==> src/rtl/des_pkg.sv <==
// Shared DES definitions: FIPS 46-3 tables, key shift schedule, S-boxes,
// FSM encoding and the bit-permutation helpers used by the round logic.
package des_pkg;

    localparam int ROUNDS = 16;

    typedef enum logic [1:0] {
        IDLE = 2'd0,
        RUN  = 2'd1,
        DONE = 2'd2
    } state_t;

    // All tables use 1-based DES bit numbers; bit n of a W-bit vector is [W-n].
    localparam int IP_TAB [64] = '{
        58, 50, 42, 34, 26, 18, 10, 2,  60, 52, 44, 36, 28, 20, 12, 4,
        62, 54, 46, 38, 30, 22, 14, 6,  64, 56, 48, 40, 32, 24, 16, 8,
        57, 49, 41, 33, 25, 17,  9, 1,  59, 51, 43, 35, 27, 19, 11, 3,
        61, 53, 45, 37, 29, 21, 13, 5,  63, 55, 47, 39, 31, 23, 15, 7};

    localparam int FP_TAB [64] = '{
        40, 8, 48, 16, 56, 24, 64, 32,  39, 7, 47, 15, 55, 23, 63, 31,
        38, 6, 46, 14, 54, 22, 62, 30,  37, 5, 45, 13, 53, 21, 61, 29,
        36, 4, 44, 12, 52, 20, 60, 28,  35, 3, 43, 11, 51, 19, 59, 27,
        34, 2, 42, 10, 50, 18, 58, 26,  33, 1, 41,  9, 49, 17, 57, 25};

    localparam int E_TAB [48] = '{
        32,  1,  2,  3,  4,  5,   4,  5,  6,  7,  8,  9,
         8,  9, 10, 11, 12, 13,  12, 13, 14, 15, 16, 17,
        16, 17, 18, 19, 20, 21,  20, 21, 22, 23, 24, 25,
        24, 25, 26, 27, 28, 29,  28, 29, 30, 31, 32,  1};

    localparam int P_TAB [32] = '{
        16,  7, 20, 21, 29, 12, 28, 17,   1, 15, 23, 26,  5, 18, 31, 10,
         2,  8, 24, 14, 32, 27,  3,  9,  19, 13, 30,  6, 22, 11,  4, 25};

    localparam int PC1_TAB [56] = '{
        57, 49, 41, 33, 25, 17,  9,   1, 58, 50, 42, 34, 26, 18,
        10,  2, 59, 51, 43, 35, 27,  19, 11,  3, 60, 52, 44, 36,
        63, 55, 47, 39, 31, 23, 15,   7, 62, 54, 46, 38, 30, 22,
        14,  6, 61, 53, 45, 37, 29,  21, 13,  5, 28, 20, 12,  4};

    localparam int PC2_TAB [48] = '{
        14, 17, 11, 24,  1,  5,   3, 28, 15,  6, 21, 10,
        23, 19, 12,  4, 26,  8,  16,  7, 27, 20, 13,  2,
        41, 52, 31, 37, 47, 55,  30, 40, 51, 45, 33, 48,
        44, 49, 39, 56, 34, 53,  46, 42, 50, 36, 29, 32};

    localparam int SHIFT_TAB [16] = '{1, 1, 2, 2, 2, 2, 2, 2, 1, 2, 2, 2, 2, 2, 2, 1};

    // Row-major: entry index = row*16 + column.
    localparam int SBOX_TAB [8][64] = '{
        '{14, 4,13, 1, 2,15,11, 8, 3,10, 6,12, 5, 9, 0, 7,  0,15, 7, 4,14, 2,13, 1,10, 6,12,11, 9, 5, 3, 8,
           4, 1,14, 8,13, 6, 2,11,15,12, 9, 7, 3,10, 5, 0, 15,12, 8, 2, 4, 9, 1, 7, 5,11, 3,14,10, 0, 6,13},
        '{15, 1, 8,14, 6,11, 3, 4, 9, 7, 2,13,12, 0, 5,10,  3,13, 4, 7,15, 2, 8,14,12, 0, 1,10, 6, 9,11, 5,
           0,14, 7,11,10, 4,13, 1, 5, 8,12, 6, 9, 3, 2,15, 13, 8,10, 1, 3,15, 4, 2,11, 6, 7,12, 0, 5,14, 9},
        '{10, 0, 9,14, 6, 3,15, 5, 1,13,12, 7,11, 4, 2, 8, 13, 7, 0, 9, 3, 4, 6,10, 2, 8, 5,14,12,11,15, 1,
          13, 6, 4, 9, 8,15, 3, 0,11, 1, 2,12, 5,10,14, 7,  1,10,13, 0, 6, 9, 8, 7, 4,15,14, 3,11, 5, 2,12},
        '{ 7,13,14, 3, 0, 6, 9,10, 1, 2, 8, 5,11,12, 4,15, 13, 8,11, 5, 6,15, 0, 3, 4, 7, 2,12, 1,10,14, 9,
          10, 6, 9, 0,12,11, 7,13,15, 1, 3,14, 5, 2, 8, 4,  3,15, 0, 6,10, 1,13, 8, 9, 4, 5,11,12, 7, 2,14},
        '{ 2,12, 4, 1, 7,10,11, 6, 8, 5, 3,15,13, 0,14, 9, 14,11, 2,12, 4, 7,13, 1, 5, 0,15,10, 3, 9, 8, 6,
           4, 2, 1,11,10,13, 7, 8,15, 9,12, 5, 6, 3, 0,14, 11, 8,12, 7, 1,14, 2,13, 6,15, 0, 9,10, 4, 5, 3},
        '{12, 1,10,15, 9, 2, 6, 8, 0,13, 3, 4,14, 7, 5,11, 10,15, 4, 2, 7,12, 9, 5, 6, 1,13,14, 0,11, 3, 8,
           9,14,15, 5, 2, 8,12, 3, 7, 0, 4,10, 1,13,11, 6,  4, 3, 2,12, 9, 5,15,10,11,14, 1, 7, 6, 0, 8,13},
        '{ 4,11, 2,14,15, 0, 8,13, 3,12, 9, 7, 5,10, 6, 1, 13, 0,11, 7, 4, 9, 1,10,14, 3, 5,12, 2,15, 8, 6,
           1, 4,11,13,12, 3, 7,14,10,15, 6, 8, 0, 5, 9, 2,  6,11,13, 8, 1, 4,10, 7, 9, 5, 0,15,14, 2, 3,12},
        '{13, 2, 8, 4, 6,15,11, 1,10, 9, 3,14, 5, 0,12, 7,  1,15,13, 8,10, 3, 7, 4,12, 5, 6,11, 0,14, 9, 2,
           7,11, 4, 1, 9,12,14, 2, 0, 6,10,13,15, 3, 5, 8,  2, 1,14, 7, 4,10, 8,13,15,12, 9, 0, 3, 5, 6,11}};

    function automatic logic [63:0] perm_ip(input logic [63:0] x);
        logic [63:0] y;
        y = 64'd0;
        for (int i = 0; i < 64; i++) y[6'(63 - i)] = x[6'(64 - IP_TAB[i])];
        return y;
    endfunction

    function automatic logic [63:0] perm_fp(input logic [63:0] x);
        logic [63:0] y;
        y = 64'd0;
        for (int i = 0; i < 64; i++) y[6'(63 - i)] = x[6'(64 - FP_TAB[i])];
        return y;
    endfunction

    function automatic logic [55:0] perm_pc1(input logic [63:0] x);
        logic [55:0] y;
        y = 56'd0;
        for (int i = 0; i < 56; i++) y[6'(55 - i)] = x[6'(64 - PC1_TAB[i])];
        return y;
    endfunction

    function automatic logic [47:0] perm_pc2(input logic [55:0] x);
        logic [47:0] y;
        y = 48'd0;
        for (int i = 0; i < 48; i++) y[6'(47 - i)] = x[6'(56 - PC2_TAB[i])];
        return y;
    endfunction

    // Cipher function f(R,K) = P(S(E(R) xor K)).
    function automatic logic [31:0] feistel(input logic [31:0] r, input logic [47:0] k);
        logic [47:0] x;
        logic [31:0] s_out;
        logic [31:0] y;
        logic [5:0]  six;
        logic [5:0]  idx;
        x = 48'd0;
        for (int i = 0; i < 48; i++) x[6'(47 - i)] = r[5'(32 - E_TAB[i])];
        x = x ^ k;
        s_out = 32'd0;
        for (int s = 0; s < 8; s++) begin
            six = x[6'(47 - 6 * s) -: 6];
            idx = {six[5], six[0], six[4:1]};
            s_out[5'(31 - 4 * s) -: 4] = 4'(SBOX_TAB[s][idx]);
        end
        y = 32'd0;
        for (int i = 0; i < 32; i++) y[5'(31 - i)] = s_out[5'(32 - P_TAB[i])];
        return y;
    endfunction

    // Rotation amount for round 1..16; out-of-range rounds get a harmless 1.
    function automatic logic [1:0] shift_amt(input logic [4:0] round);
        logic [1:0] amt;
        if ((round >= 5'd1) && (round <= 5'd16)) begin
            amt = 2'(SHIFT_TAB[4'(round - 5'd1)]);
        end else begin
            amt = 2'd1;
        end
        return amt;
    endfunction

endpackage

==> src/rtl/des_round.sv <==
// One combinational DES round: key-half rotation, subkey selection and Feistel step.
module des_round
    import des_pkg::*;
(
    input  logic [31:0] l_in,
    input  logic [31:0] r_in,
    input  logic [27:0] c_in,
    input  logic [27:0] d_in,
    input  logic [1:0]  shift,
    output logic [31:0] l_out,
    output logic [31:0] r_out,
    output logic [27:0] c_out,
    output logic [27:0] d_out
);

    logic [27:0] c_rot;
    logic [27:0] d_rot;
    logic [47:0] subkey;

    // Rotate the key halves, derive K_i and apply the Feistel swap.
    always_comb begin
        c_rot  = c_in;
        d_rot  = d_in;
        if (shift == 2'd2) begin
            c_rot = {c_in[25:0], c_in[27:26]};
            d_rot = {d_in[25:0], d_in[27:26]};
        end else begin
            c_rot = {c_in[26:0], c_in[27]};
            d_rot = {d_in[26:0], d_in[27]};
        end
        subkey = perm_pc2({c_rot, d_rot});
        c_out  = c_rot;
        d_out  = d_rot;
        l_out  = r_in;
        r_out  = l_in ^ feistel(r_in, subkey);
    end

endmodule

==> src/rtl/des_core.sv <==
// Iterative DES encryptor: loads a block, runs 16 rounds (one per clock),
// then publishes the ciphertext with a one-cycle valid pulse.
module des_core
    import des_pkg::*;
(
    input  logic        clk,
    input  logic        rst_n,
    input  logic        start,
    input  logic [63:0] plain_text,
    input  logic [63:0] key_din,
    output logic [63:0] cipher_text,
    output logic        dat_valid
);

    state_t      state;
    logic [4:0]  round;
    logic [31:0] l_reg;
    logic [31:0] r_reg;
    logic [27:0] c_reg;
    logic [27:0] d_reg;
    logic [31:0] l_nxt;
    logic [31:0] r_nxt;
    logic [27:0] c_nxt;
    logic [27:0] d_nxt;
    logic [63:0] ip_val;
    logic [55:0] pc1_val;

    assign ip_val  = perm_ip(plain_text);
    assign pc1_val = perm_pc1(key_din);

    des_round u_round (
        .l_in  (l_reg),
        .r_in  (r_reg),
        .c_in  (c_reg),
        .d_in  (d_reg),
        .shift (shift_amt(round)),
        .l_out (l_nxt),
        .r_out (r_nxt),
        .c_out (c_nxt),
        .d_out (d_nxt)
    );

    // Control FSM with the datapath registers and registered outputs.
    // Reset input is active-high despite its name.
    always_ff @(posedge clk or posedge rst_n) begin
        if (rst_n) begin
            state       <= IDLE;
            round       <= 5'd0;
            l_reg       <= 32'd0;
            r_reg       <= 32'd0;
            c_reg       <= 28'd0;
            d_reg       <= 28'd0;
            cipher_text <= 64'd0;
            dat_valid   <= 1'b0;
        end else begin
            case (state)
                IDLE: begin
                    dat_valid <= 1'b0;
                    if (start) begin
                        l_reg <= ip_val[63:32];
                        r_reg <= ip_val[31:0];
                        c_reg <= pc1_val[55:28];
                        d_reg <= pc1_val[27:0];
                        round <= 5'd1;
                        state <= RUN;
                    end else begin
                        state <= IDLE;
                    end
                end
                RUN: begin
                    dat_valid <= 1'b0;
                    l_reg     <= l_nxt;
                    r_reg     <= r_nxt;
                    c_reg     <= c_nxt;
                    d_reg     <= d_nxt;
                    if (round == 5'(ROUNDS)) begin
                        round <= 5'd0;
                        state <= DONE;
                    end else begin
                        round <= round + 5'd1;
                    end
                end
                DONE: begin
                    // Halves are swapped before the final permutation.
                    cipher_text <= perm_fp({r_reg, l_reg});
                    dat_valid   <= 1'b1;
                    state       <= IDLE;
                end
                default: begin
                    dat_valid <= 1'b0;
                    round     <= 5'd0;
                    state     <= IDLE;
                end
            endcase
        end
    end

endmodule

==> config.mk <==
export PLATFORM = asap7
export DESIGN_NAME = des_core
export DESIGN_NICKNAME = d
export VERILOG_FILES = /design/src/rtl/des_pkg.sv /design/src/rtl/des_round.sv /design/src/rtl/des_core.sv
export SDC_FILE = /design/constraint.sdc
export NUM_CORES = 1
export LEC_CHECK = 0
export ABC_AREA = 1
export BUFFER_PORTS_ARGS = -buffer_cell BUFx2_ASAP7_75t_R
export CAP_MARGIN = 20
export CORE_MARGIN = 0.5
export CORE_UTILIZATION = 59
export CORNER = TC
export CTS_CLUSTER_SIZE = 10
export DETAILED_ROUTE_END_ITERATION = 7
export GPL_ROUTABILITY_DRIVEN = 1
export PLACE_DENSITY = 0.88
export SYNTH_ARGS = -nofsm -noshare
export SYNTH_HDL_FRONTEND = slang
export SYNTH_SLANG_ARGS = --single-unit
==> constraint.sdc <==
# times in ps, capacitances in fF
create_clock -name clk -period 1050 [get_ports clk]
set_input_delay 210 -clock clk [delete_from_list [all_inputs] [get_ports clk]]
set_output_delay 210 -clock clk [all_outputs]
set_load 10 [all_outputs]
==> results of run 1 <==
==> logic make-up after synthesis <==
| group | count (synthesis) |
|---|---|
| AND/OR/NAND/NOR | 190 |
| AO/OA/AOI/OAI | 261 |
| buffers and inverters | 198 |
| flip-flops | 92 |
| XOR/XNOR | 23 |
| other | 2 |
==> worst reg2reg max path, stage delays in order (launching register included) <==
cell,delay [ps]
DFFASRHQNx1,84
NAND2x1,38
OAI21x1,64
NAND2x2,123
NAND2x1,42
NAND2x2,39
OAI21x1,41
NAND3x1,32
INVx1,17
OAI21x1,17
AOI21x1,13
OAI21x1,15
AOI21x1,14
OAI21x1,17
==> per-layer routing <==
metal,vias to the layer above,GRT usage [%],routed length (um)
M7,-,0,0
M4,73,1.76,221
M5,0,3.64,63
M2,3774,29.1,639
M1,2603,-,-
M3,554,25.5,967
M6,0,0,0
==> per-stage QoR <==
stage / utilization [%] / worst slack, ps / std cells / area [sq um]
final: 65.8 / 477 / 987 / 108
after global routing: 65.8 / 459 / 987 / 108
after CTS: 65.7 / 485 / 986 / 108
after detailed placement: 64.6 / 489 / 971 / 106
after global placement: 64.6 / 495 / 971 / 106
after floorplan: - / 597 / 904 / 105
==> synth_stat cells <==
| master | number |
|---|---|
| TIEHIx1 | 1 |
| XOR2x2 | 20 |
| INVx1 | 110 |
| AOI22x1 | 2 |
| OAI21x1 | 66 |
| XOR2x1 | 1 |
| BUFx12f | 1 |
| AO32x1 | 35 |
| NAND3x1 | 19 |
| XNOR2x2 | 2 |
| AND2x2 | 6 |
| AOI21x1 | 66 |
| NOR2x2 | 10 |
| NOR2x1 | 55 |
| AND3x4 | 1 |
| BUFx4f | 1 |
| TIELOx1 | 1 |
| BUFx3 | 3 |
| OA211x2 | 8 |
| AND3x1 | 3 |
| OAI22x1 | 7 |
| NOR3x1 | 4 |
| INVx2 | 7 |
| OR3x1 | 9 |
| AOI211x1 | 1 |
| DFFASRHQNx1 | 92 |
| AO21x1 | 48 |
| BUFx6f | 3 |
| NAND2x2 | 13 |
| AO22x1 | 13 |
| OA21x2 | 15 |
| OR2x2 | 2 |
| BUFx2 | 73 |
| NAND2x1 | 68 |
==> path summary, 6_finish.rpt <==
check                          from   endpoint  slack, ps  cells after the start
max                        round[0]  r_reg[13]        477                     13
min                        r_reg[0]   l_reg[0]         57                      1
max reg2reg                round[0]  r_reg[13]        477                     13
min reg2reg                r_reg[0]   l_reg[0]         57                      1
max in group asynchronous     rst_n  d_reg[18]        748                      3
min in group asynchronous     rst_n  r_reg[23]        152                      2
==> layout make-up <==
class | count | area [sq um]
fillers | 882 | 56.1
clock buffers | 9 | 0.919
clock inverters | 6 | 0.802
flip-flops and latches | 92 | 34.9
multi-input cells | 474 | 52.8
well taps | 94 | 2.74
repair buffers | 55 | 4.18
inverters | 117 | 5.25
tie cells | 140 | 6.12
==> impl_results.html, run 1 <==
<table>
<tr><th>Metric</th><th>Value</th></tr>
<tr><th colspan="2">Drt</th></tr>
<tr><td>Detailed-route wire length per cell</td><td>1.92 um</td></tr>
<tr><td>Iteration-0 DRC count of the detailed router</td><td>225</td></tr>
<tr><td>Drt pass-1 iters</td><td>4</td></tr>
<tr><td>Vias after detailed routing</td><td>around 7000</td></tr>
<tr><td>Via/cell ratio</td><td>7.10</td></tr>
<tr><td>Antenna violation net count after detailed routing</td><td>0</td></tr>
<tr><td>Final routed DRC violation total</td><td>0</td></tr>
<tr><td>Total detailed-routing wirelength</td><td>1890 um</td></tr>
<tr><th colspan="2">Flow run</th></tr>
<tr><td>Max Cap Viol</td><td>0</td></tr>
<tr><th colspan="2">Timing</th></tr>
<tr><td>Final-report hold violation count</td><td>0</td></tr>
<tr><td>Count of final setup violators</td><td>0</td></tr>
<tr><td>Share of the clock period used by the worst path after layout</td><td>between 50% and 60%</td></tr>
<tr><td>Relative max-transition margin</td><td>a little under a third</td></tr>
<tr><td>Worst setup skew after layout</td><td>5.24 ps</td></tr>
<tr><td>Final Max Tran Viols</td><td>0</td></tr>
<tr><td>Worst hold slack</td><td>56.5 ps</td></tr>
<tr><td>Time the worst path needs with I/O delays and setup</td><td>573 ps</td></tr>
<tr><td>Worst-margin pin slew</td><td>221 ps</td></tr>
<tr><td>Setup repair after global routing missed its margin</td><td>no</td></tr>
<tr><td>Final setup TNS</td><td>0 ps</td></tr>
<tr><td>Maximum frequency from static timing analysis</td><td>1740 MHz</td></tr>
<tr><th colspan="2">Critical path</th></tr>
<tr><td>Element type at the critical path start</td><td>register</td></tr>
<tr><td>Worst Path Required</td><td>1098 ps</td></tr>
<tr><td>Cell with the biggest individual delay on the critical path</td><td>NAND2x2</td></tr>
<tr><td>Arrival @ worst endpoint</td><td>622 ps</td></tr>
<tr><td>Max incr delay on CP</td><td>117 ps</td></tr>
<tr><td>Worst Setup End Kind</td><td>register</td></tr>
<tr><td>Kind of critical path</td><td>register to register</td></tr>
<tr><td>Maximum fanout along the worst path</td><td>32</td></tr>
<tr><td>Buffers &amp; Inverters on Critical Path</td><td>1</td></tr>
<tr><td>Worst path most repeated cell</td><td>OAI21x1</td></tr>
<tr><td>Cells along the critical path</td><td>NAND2x1 -&gt; OAI21x1 -&gt; NAND2x2 -&gt; NAND2x1 -&gt; NAND2x2 -&gt; OAI21x1 -&gt; NAND3x1 -&gt; INVx1 -&gt; OAI21x1 -&gt; AOI21x1 -&gt; OAI21x1 -&gt; AOI21x1 -&gt; OAI21x1</td></tr>
<tr><td>Cell family with most CP delay</td><td>simple AND/OR/NAND/NOR gates</td></tr>
<tr><th colspan="2">CTS</th></tr>
<tr><td>Clock slew at the register clock pins of the worst setup and hold paths</td><td>29 ps</td></tr>
<tr><td>Clock tree buffer depth</td><td>2</td></tr>
<tr><td>Clock sink total</td><td>slightly above 90</td></tr>
<tr><td>Clock tree from TritonCTS</td><td>built</td></tr>
<tr><td>Number of levels the H-tree was split into</td><td>3</td></tr>
<tr><td>Clock Root Buffer</td><td>BUFx4</td></tr>
<tr><td>Insertion delay to the later sink of the worst-skew pair</td><td>between 60 and 70 ps</td></tr>
<tr><td>Number of instances resized during post-cts repair</td><td>0</td></tr>
<tr><td>Number of buffers added for setup after CTS</td><td>0</td></tr>
<tr><td>CTS Buf Count</td><td>9</td></tr>
<tr><td>Number of buffers added to fix hold violations after cts</td><td>0</td></tr>
<tr><th colspan="2">Synthesis</th></tr>
<tr><td>Main combinational cell family by area after synthesis</td><td>compound AO/OA/AOI/OAI gates</td></tr>
<tr><td>Share of the yosys chip area belonging to registers</td><td>35.1%</td></tr>
<tr><td>Share of synthesized cell area in full adder, half adder and majority cells</td><td>0%</td></tr>
<tr><td>YS warnings</td><td>2</td></tr>
<tr><td>Synth Instances</td><td>766</td></tr>
<tr><td>Ranking of synthesized cells by area</td><td>DFFASRHQNx1 (35%), AOI21x1 (7.7%), OAI21x1 (7.7%), NAND2x1 (6.0%), BUFx2 (5.4%)</td></tr>
<tr><td>Synth Cell Area</td><td>~99 sq um</td></tr>
<tr><td>Post-synthesis share of cell area spent on xor and xnor gates</td><td>about 3.7%</td></tr>
<tr><td>Proportion of netlist area held by the largest area contributor</td><td>35.1%</td></tr>
<tr><td>Biggest area consumer among synthesized cells</td><td>DFFASRHQNx1</td></tr>
<tr><td>Area fraction in and, or, nand and nor cells after synthesis</td><td>between 10% and 20%</td></tr>
<tr><td>Average footprint of a synthesized cell</td><td>0.130 sq um</td></tr>
<tr><td>Register bit total from synthesis</td><td>92</td></tr>
<tr><td>Compound-cell area share of the yosys netlist</td><td>29.5%</td></tr>
<tr><td>Number of unique standard cell types used by synthesis</td><td>34</td></tr>
<tr><th colspan="2">Placed design</th></tr>
<tr><td>Routability Congestion</td><td>0.585</td></tr>
<tr><td>Number of buffers inserted by port buffering</td><td>47</td></tr>
<tr><td>Post-DP HPWL</td><td>around 1400 um</td></tr>
<tr><th colspan="2">Final layout</th></tr>
<tr><td>Number of nets in the finished design</td><td>1020</td></tr>
<tr><td>Most frequent cells in the layout</td><td>INVx1 (109), DFFASRHQNx1 (92), TIEHIx1 (92)</td></tr>
<tr><td>Number of flip-flops in the largest register</td><td>28</td></tr>
<tr><td>Share of post-route cells with drive strength above 1</td><td>17.5%</td></tr>
<tr><td>Ant diodes</td><td>0</td></tr>
<tr><td>Most common cell after layout, fill and taps aside</td><td>INVx1</td></tr>
<tr><td>Layout area overhead</td><td>8.38%</td></tr>
<tr><th colspan="2">Hold path</th></tr>
<tr><td>Path type of the worst min-delay path</td><td>register to register</td></tr>
<tr><th colspan="2">Floorplan</th></tr>
<tr><td>Initial core utilization</td><td>60.7%</td></tr>
<tr><td>Die Span X</td><td>14.0 um</td></tr>
<tr><td>DIE AREA</td><td>195 sq um</td></tr>
<tr><td>Y dimension of the die</td><td>14.0 um</td></tr>
<tr><td>Area of the placeable core</td><td>approximately 160 sq um</td></tr>
<tr><td>Rows</td><td>47</td></tr>
<tr><td># IOs</td><td>196</td></tr>
<tr><th colspan="2">Global route</th></tr>
<tr><td>Via count of the first global-routing pass</td><td>6533</td></tr>
<tr><td>Aggregate global-route resource usage</td><td>between 10% and 20%</td></tr>
<tr><td>Global route total overflow</td><td>0</td></tr>
<tr><td>Largest net degree at the start of global routing</td><td>64</td></tr>
<tr><td>Global-route wire length before repair</td><td>3090 um</td></tr>
<tr><th colspan="2">Status</th></tr>
<tr><td>Result of the run</td><td>completed</td></tr>
</table>
Power of run 1 is left out: the tool's default activity adds up to more than one toggle a clock period on the data nets, which glitch-free logic cannot reach.
==> run 2: changes to the inputs <==
CORE_UTILIZATION = 50   (was 59)
PLACE_DENSITY = 0.79   (was 0.88)
clock period = 491 ps   (was 1050 ps; I/O delays follow)
==> impl_results.html, run 2 (synthesis results as in run 1) <==
<table>
<tr><th>Metric</th><th>Value</th></tr>
<tr><th colspan="2">Status</th></tr>
<tr><td>Result of the run</td><td>completed</td></tr>
<tr><th colspan="2">Final layout</th></tr>
<tr><td>Layout area overhead</td><td>10.1%</td></tr>
<tr><td>Number of flip-flops in the largest register</td><td>28</td></tr>
<tr><td>Area taken by multi-input logic gates</td><td>52.8 sq um</td></tr>
<tr><td>Most frequent cells in the layout</td><td>INVx1 (109), DFFASRHQNx1 (92), TIEHIx1 (92)</td></tr>
<tr><td>Non-filler instance count after layout</td><td>slightly above 1000</td></tr>
<tr><td>Sequential cell area</td><td>34.9 sq um</td></tr>
<tr><td>Most common cell after layout, fill and taps aside</td><td>INVx1</td></tr>
<tr><td>Ant diodes</td><td>0</td></tr>
<tr><td>Filler cells</td><td>1058</td></tr>
<tr><td>Number of nets in the finished design</td><td>1032</td></tr>
<tr><td>Share of post-route cells with drive strength above 1</td><td>between 10% and 20%</td></tr>
<tr><td>Final core utilization</td><td>55.5%</td></tr>
<tr><th colspan="2">Critical path</th></tr>
<tr><td>Maximum fanout along the worst path</td><td>17</td></tr>
<tr><td>Critical path origin</td><td>round[0]</td></tr>
<tr><td>Arrival @ worst endpoint</td><td>520 ps</td></tr>
<tr><td>Cell with the biggest individual delay on the critical path</td><td>DFFASRHQNx1</td></tr>
<tr><td>Kind of critical path</td><td>register to register</td></tr>
<tr><td>Max incr delay on CP</td><td>between 70 and 80 ps</td></tr>
<tr><td>Worst Setup End Kind</td><td>register</td></tr>
<tr><td>Element type at the critical path start</td><td>register</td></tr>
<tr><td>Cells along the critical path</td><td>INVx2 -&gt; NOR2x2 -&gt; INVx2 -&gt; NAND2x2 -&gt; NAND2x2 -&gt; BUFx6f -&gt; NAND2x1 -&gt; NAND2x1 -&gt; XOR2x2 -&gt; INVx2 -&gt; AOI21x1 -&gt; OAI21x1 -&gt; NAND2x1 -&gt; OAI21x1 -&gt; AND2x2 -&gt; OAI21x1</td></tr>
<tr><td>Critical R2R Launch</td><td>round[0]</td></tr>
<tr><td>Worst Path Required</td><td>539 ps</td></tr>
<tr><td>Cell family with most CP delay</td><td>simple AND/OR/NAND/NOR gates</td></tr>
<tr><td>Buffers &amp; Inverters on Critical Path</td><td>4</td></tr>
<tr><th colspan="2">Timing</th></tr>
<tr><td>Count of final setup violators</td><td>0</td></tr>
<tr><td>Share of the clock period used by the worst path after layout</td><td>96.0%</td></tr>
<tr><td>Maximum frequency from static timing analysis</td><td>2120 MHz</td></tr>
<tr><td>Relative max-transition margin</td><td>35.3%</td></tr>
<tr><td>Setup repair after global routing missed its margin</td><td>no</td></tr>
<tr><td>Time the worst path needs with I/O delays and setup</td><td>471 ps</td></tr>
<tr><td>Worst setup skew after layout</td><td>between 5 and 6 ps</td></tr>
<tr><td>Final Max Tran Viols</td><td>0</td></tr>
<tr><td>Final-report hold violation count</td><td>0</td></tr>
<tr><td>Worst hold slack</td><td>46.6 ps</td></tr>
<tr><td>Worst-margin pin slew</td><td>between 200 and 250 ps</td></tr>
<tr><th colspan="2">CTS</th></tr>
<tr><td>Number of instances resized during post-cts repair</td><td>0</td></tr>
<tr><td>Clock tree buffer depth</td><td>2</td></tr>
<tr><td>Clock Root Buffer</td><td>BUFx4</td></tr>
<tr><td>Clock tree from TritonCTS</td><td>built</td></tr>
<tr><td>CTS Buf Count</td><td>9</td></tr>
<tr><td>Clock sink total</td><td>92</td></tr>
<tr><td>Clock slew at the register clock pins of the worst setup and hold paths</td><td>32 ps</td></tr>
<tr><td>Number of levels the H-tree was split into</td><td>3</td></tr>
<tr><td>Insertion delay to the later sink of the worst-skew pair</td><td>68 ps</td></tr>
<tr><th colspan="2">Drt</th></tr>
<tr><td>Vias after detailed routing</td><td>6934</td></tr>
<tr><td>Iteration-0 DRC count of the detailed router</td><td>between 200 and 250</td></tr>
<tr><td>Drt pass-1 iters</td><td>6</td></tr>
<tr><td>Via/cell ratio</td><td>approximately 7</td></tr>
<tr><td>Detailed-route wire length per cell</td><td>1.88 um</td></tr>
<tr><td>Antenna violation net count after detailed routing</td><td>0</td></tr>
<tr><td>Final routed DRC violation total</td><td>0</td></tr>
<tr><td>Total detailed-routing wirelength</td><td>1890 um</td></tr>
<tr><th colspan="2">Placed design</th></tr>
<tr><td>Number of buffers inserted by port buffering</td><td>47</td></tr>
<tr><td>Placed Instances</td><td>about 1000</td></tr>
<tr><td>Routability Congestion</td><td>0.575</td></tr>
<tr><td>Post-DP HPWL</td><td>1380 um</td></tr>
<tr><th colspan="2">Floorplan</th></tr>
<tr><td>Initial core utilization</td><td>~50%</td></tr>
<tr><td>Rows</td><td>52</td></tr>
<tr><td># IOs</td><td>196</td></tr>
<tr><td>Area of the placeable core</td><td>197 sq um</td></tr>
<tr><td>Die Span X</td><td>15.1 um</td></tr>
<tr><td>DIE AREA</td><td>roughly 230 sq um</td></tr>
<tr><td>Y dimension of the die</td><td>approximately 15 um</td></tr>
<tr><th colspan="2">Global route</th></tr>
<tr><td>Global-route wire length before repair</td><td>3090 um</td></tr>
<tr><td>Largest net degree at the start of global routing</td><td>64</td></tr>
<tr><td>Via count of the first global-routing pass</td><td>6418</td></tr>
<tr><td>Global route total overflow</td><td>0</td></tr>
<tr><td>Aggregate global-route resource usage</td><td>10.5%</td></tr>
<tr><th colspan="2">Hold path</th></tr>
<tr><td>Hold Path Origin</td><td>plain_text[3]</td></tr>
<tr><td>Path type of the worst min-delay path</td><td>input port to register</td></tr>
<tr><th colspan="2">Flow run</th></tr>
<tr><td>Max Cap Viol</td><td>0</td></tr>
</table>
run 2: cell types whose count changed in the layout (fill, tap and decap cells not counted):
cell,previous run,this run
INVx6,1,0
CKINVDCx5p33,1,2
BUFx6f,1,4
INVx4,1,2
BUFx3,7,16
INVx5,2,1
run 2: what timing repair did:
action | CTS | global route
setup buffers | 4 | 1
pin swaps | 1 | 0
hold buffers | 0 | 0
hold endpoints to repair | 0 | 0
gates cloned | 0 | 0
setup endpoints to repair | 3 | 4
run 2: worst paths after layout:
path                       slack [ps]               to  cells past startpoint
min reg2reg                        57         l_reg[0]                      1
min in group asynchronous          58  cipher_text[11]                      2
max in group asynchronous         311        r_reg[23]                      3
max reg2reg                        20         r_reg[0]                     16
min                                47        r_reg[15]                      2
max                                20         r_reg[0]                     16
run 2: layout make-up:
type	count	share of cell area, %
timing repair buffer	67	4.94
tap	104	2.77
multi-input combinational	474	48.3
sequential	92	31.9
tie	140	5.60
clock inverter	6	0.906
clock buffer	9	0.840
inverter	117	4.80
run 2: worst register-to-register path, delay by kind of cell, from the launching register on:
kind / cells / stage delay [ps]
compound gates: 4 / 61
xor+xnor: 1 / 51
buf+inv: 4 / 98
flops: 1 / 75
simple gates: 7 / 166
run 2: per-stage QoR:
| stage | cell area [sq um] | TNS (ps) | setup slack (ps) |
|---|---|---|---|
| 2_1_floorplan | 105 | 0 | 73.0 |
| 3_3_place_gp | 107 | -17.3 | -12.4 |
| 3_5_place_dp | 107 | -22.0 | -12.7 |
| 4_1_cts | 109 | 0 | 16.0 |
| 5_1_grt | 109 | 0 | 3.56 |
| 6_report | 109 | 0 | 19.8 |
run 2: layer usage:
layer,wire length [um],global-route usage (%)
M7,0,0
M6,0,0
M5,44,2.18
M4,182,2.08
M3,981,21.7
M2,685,24.9
Power of run 2 is left out for the same reason.
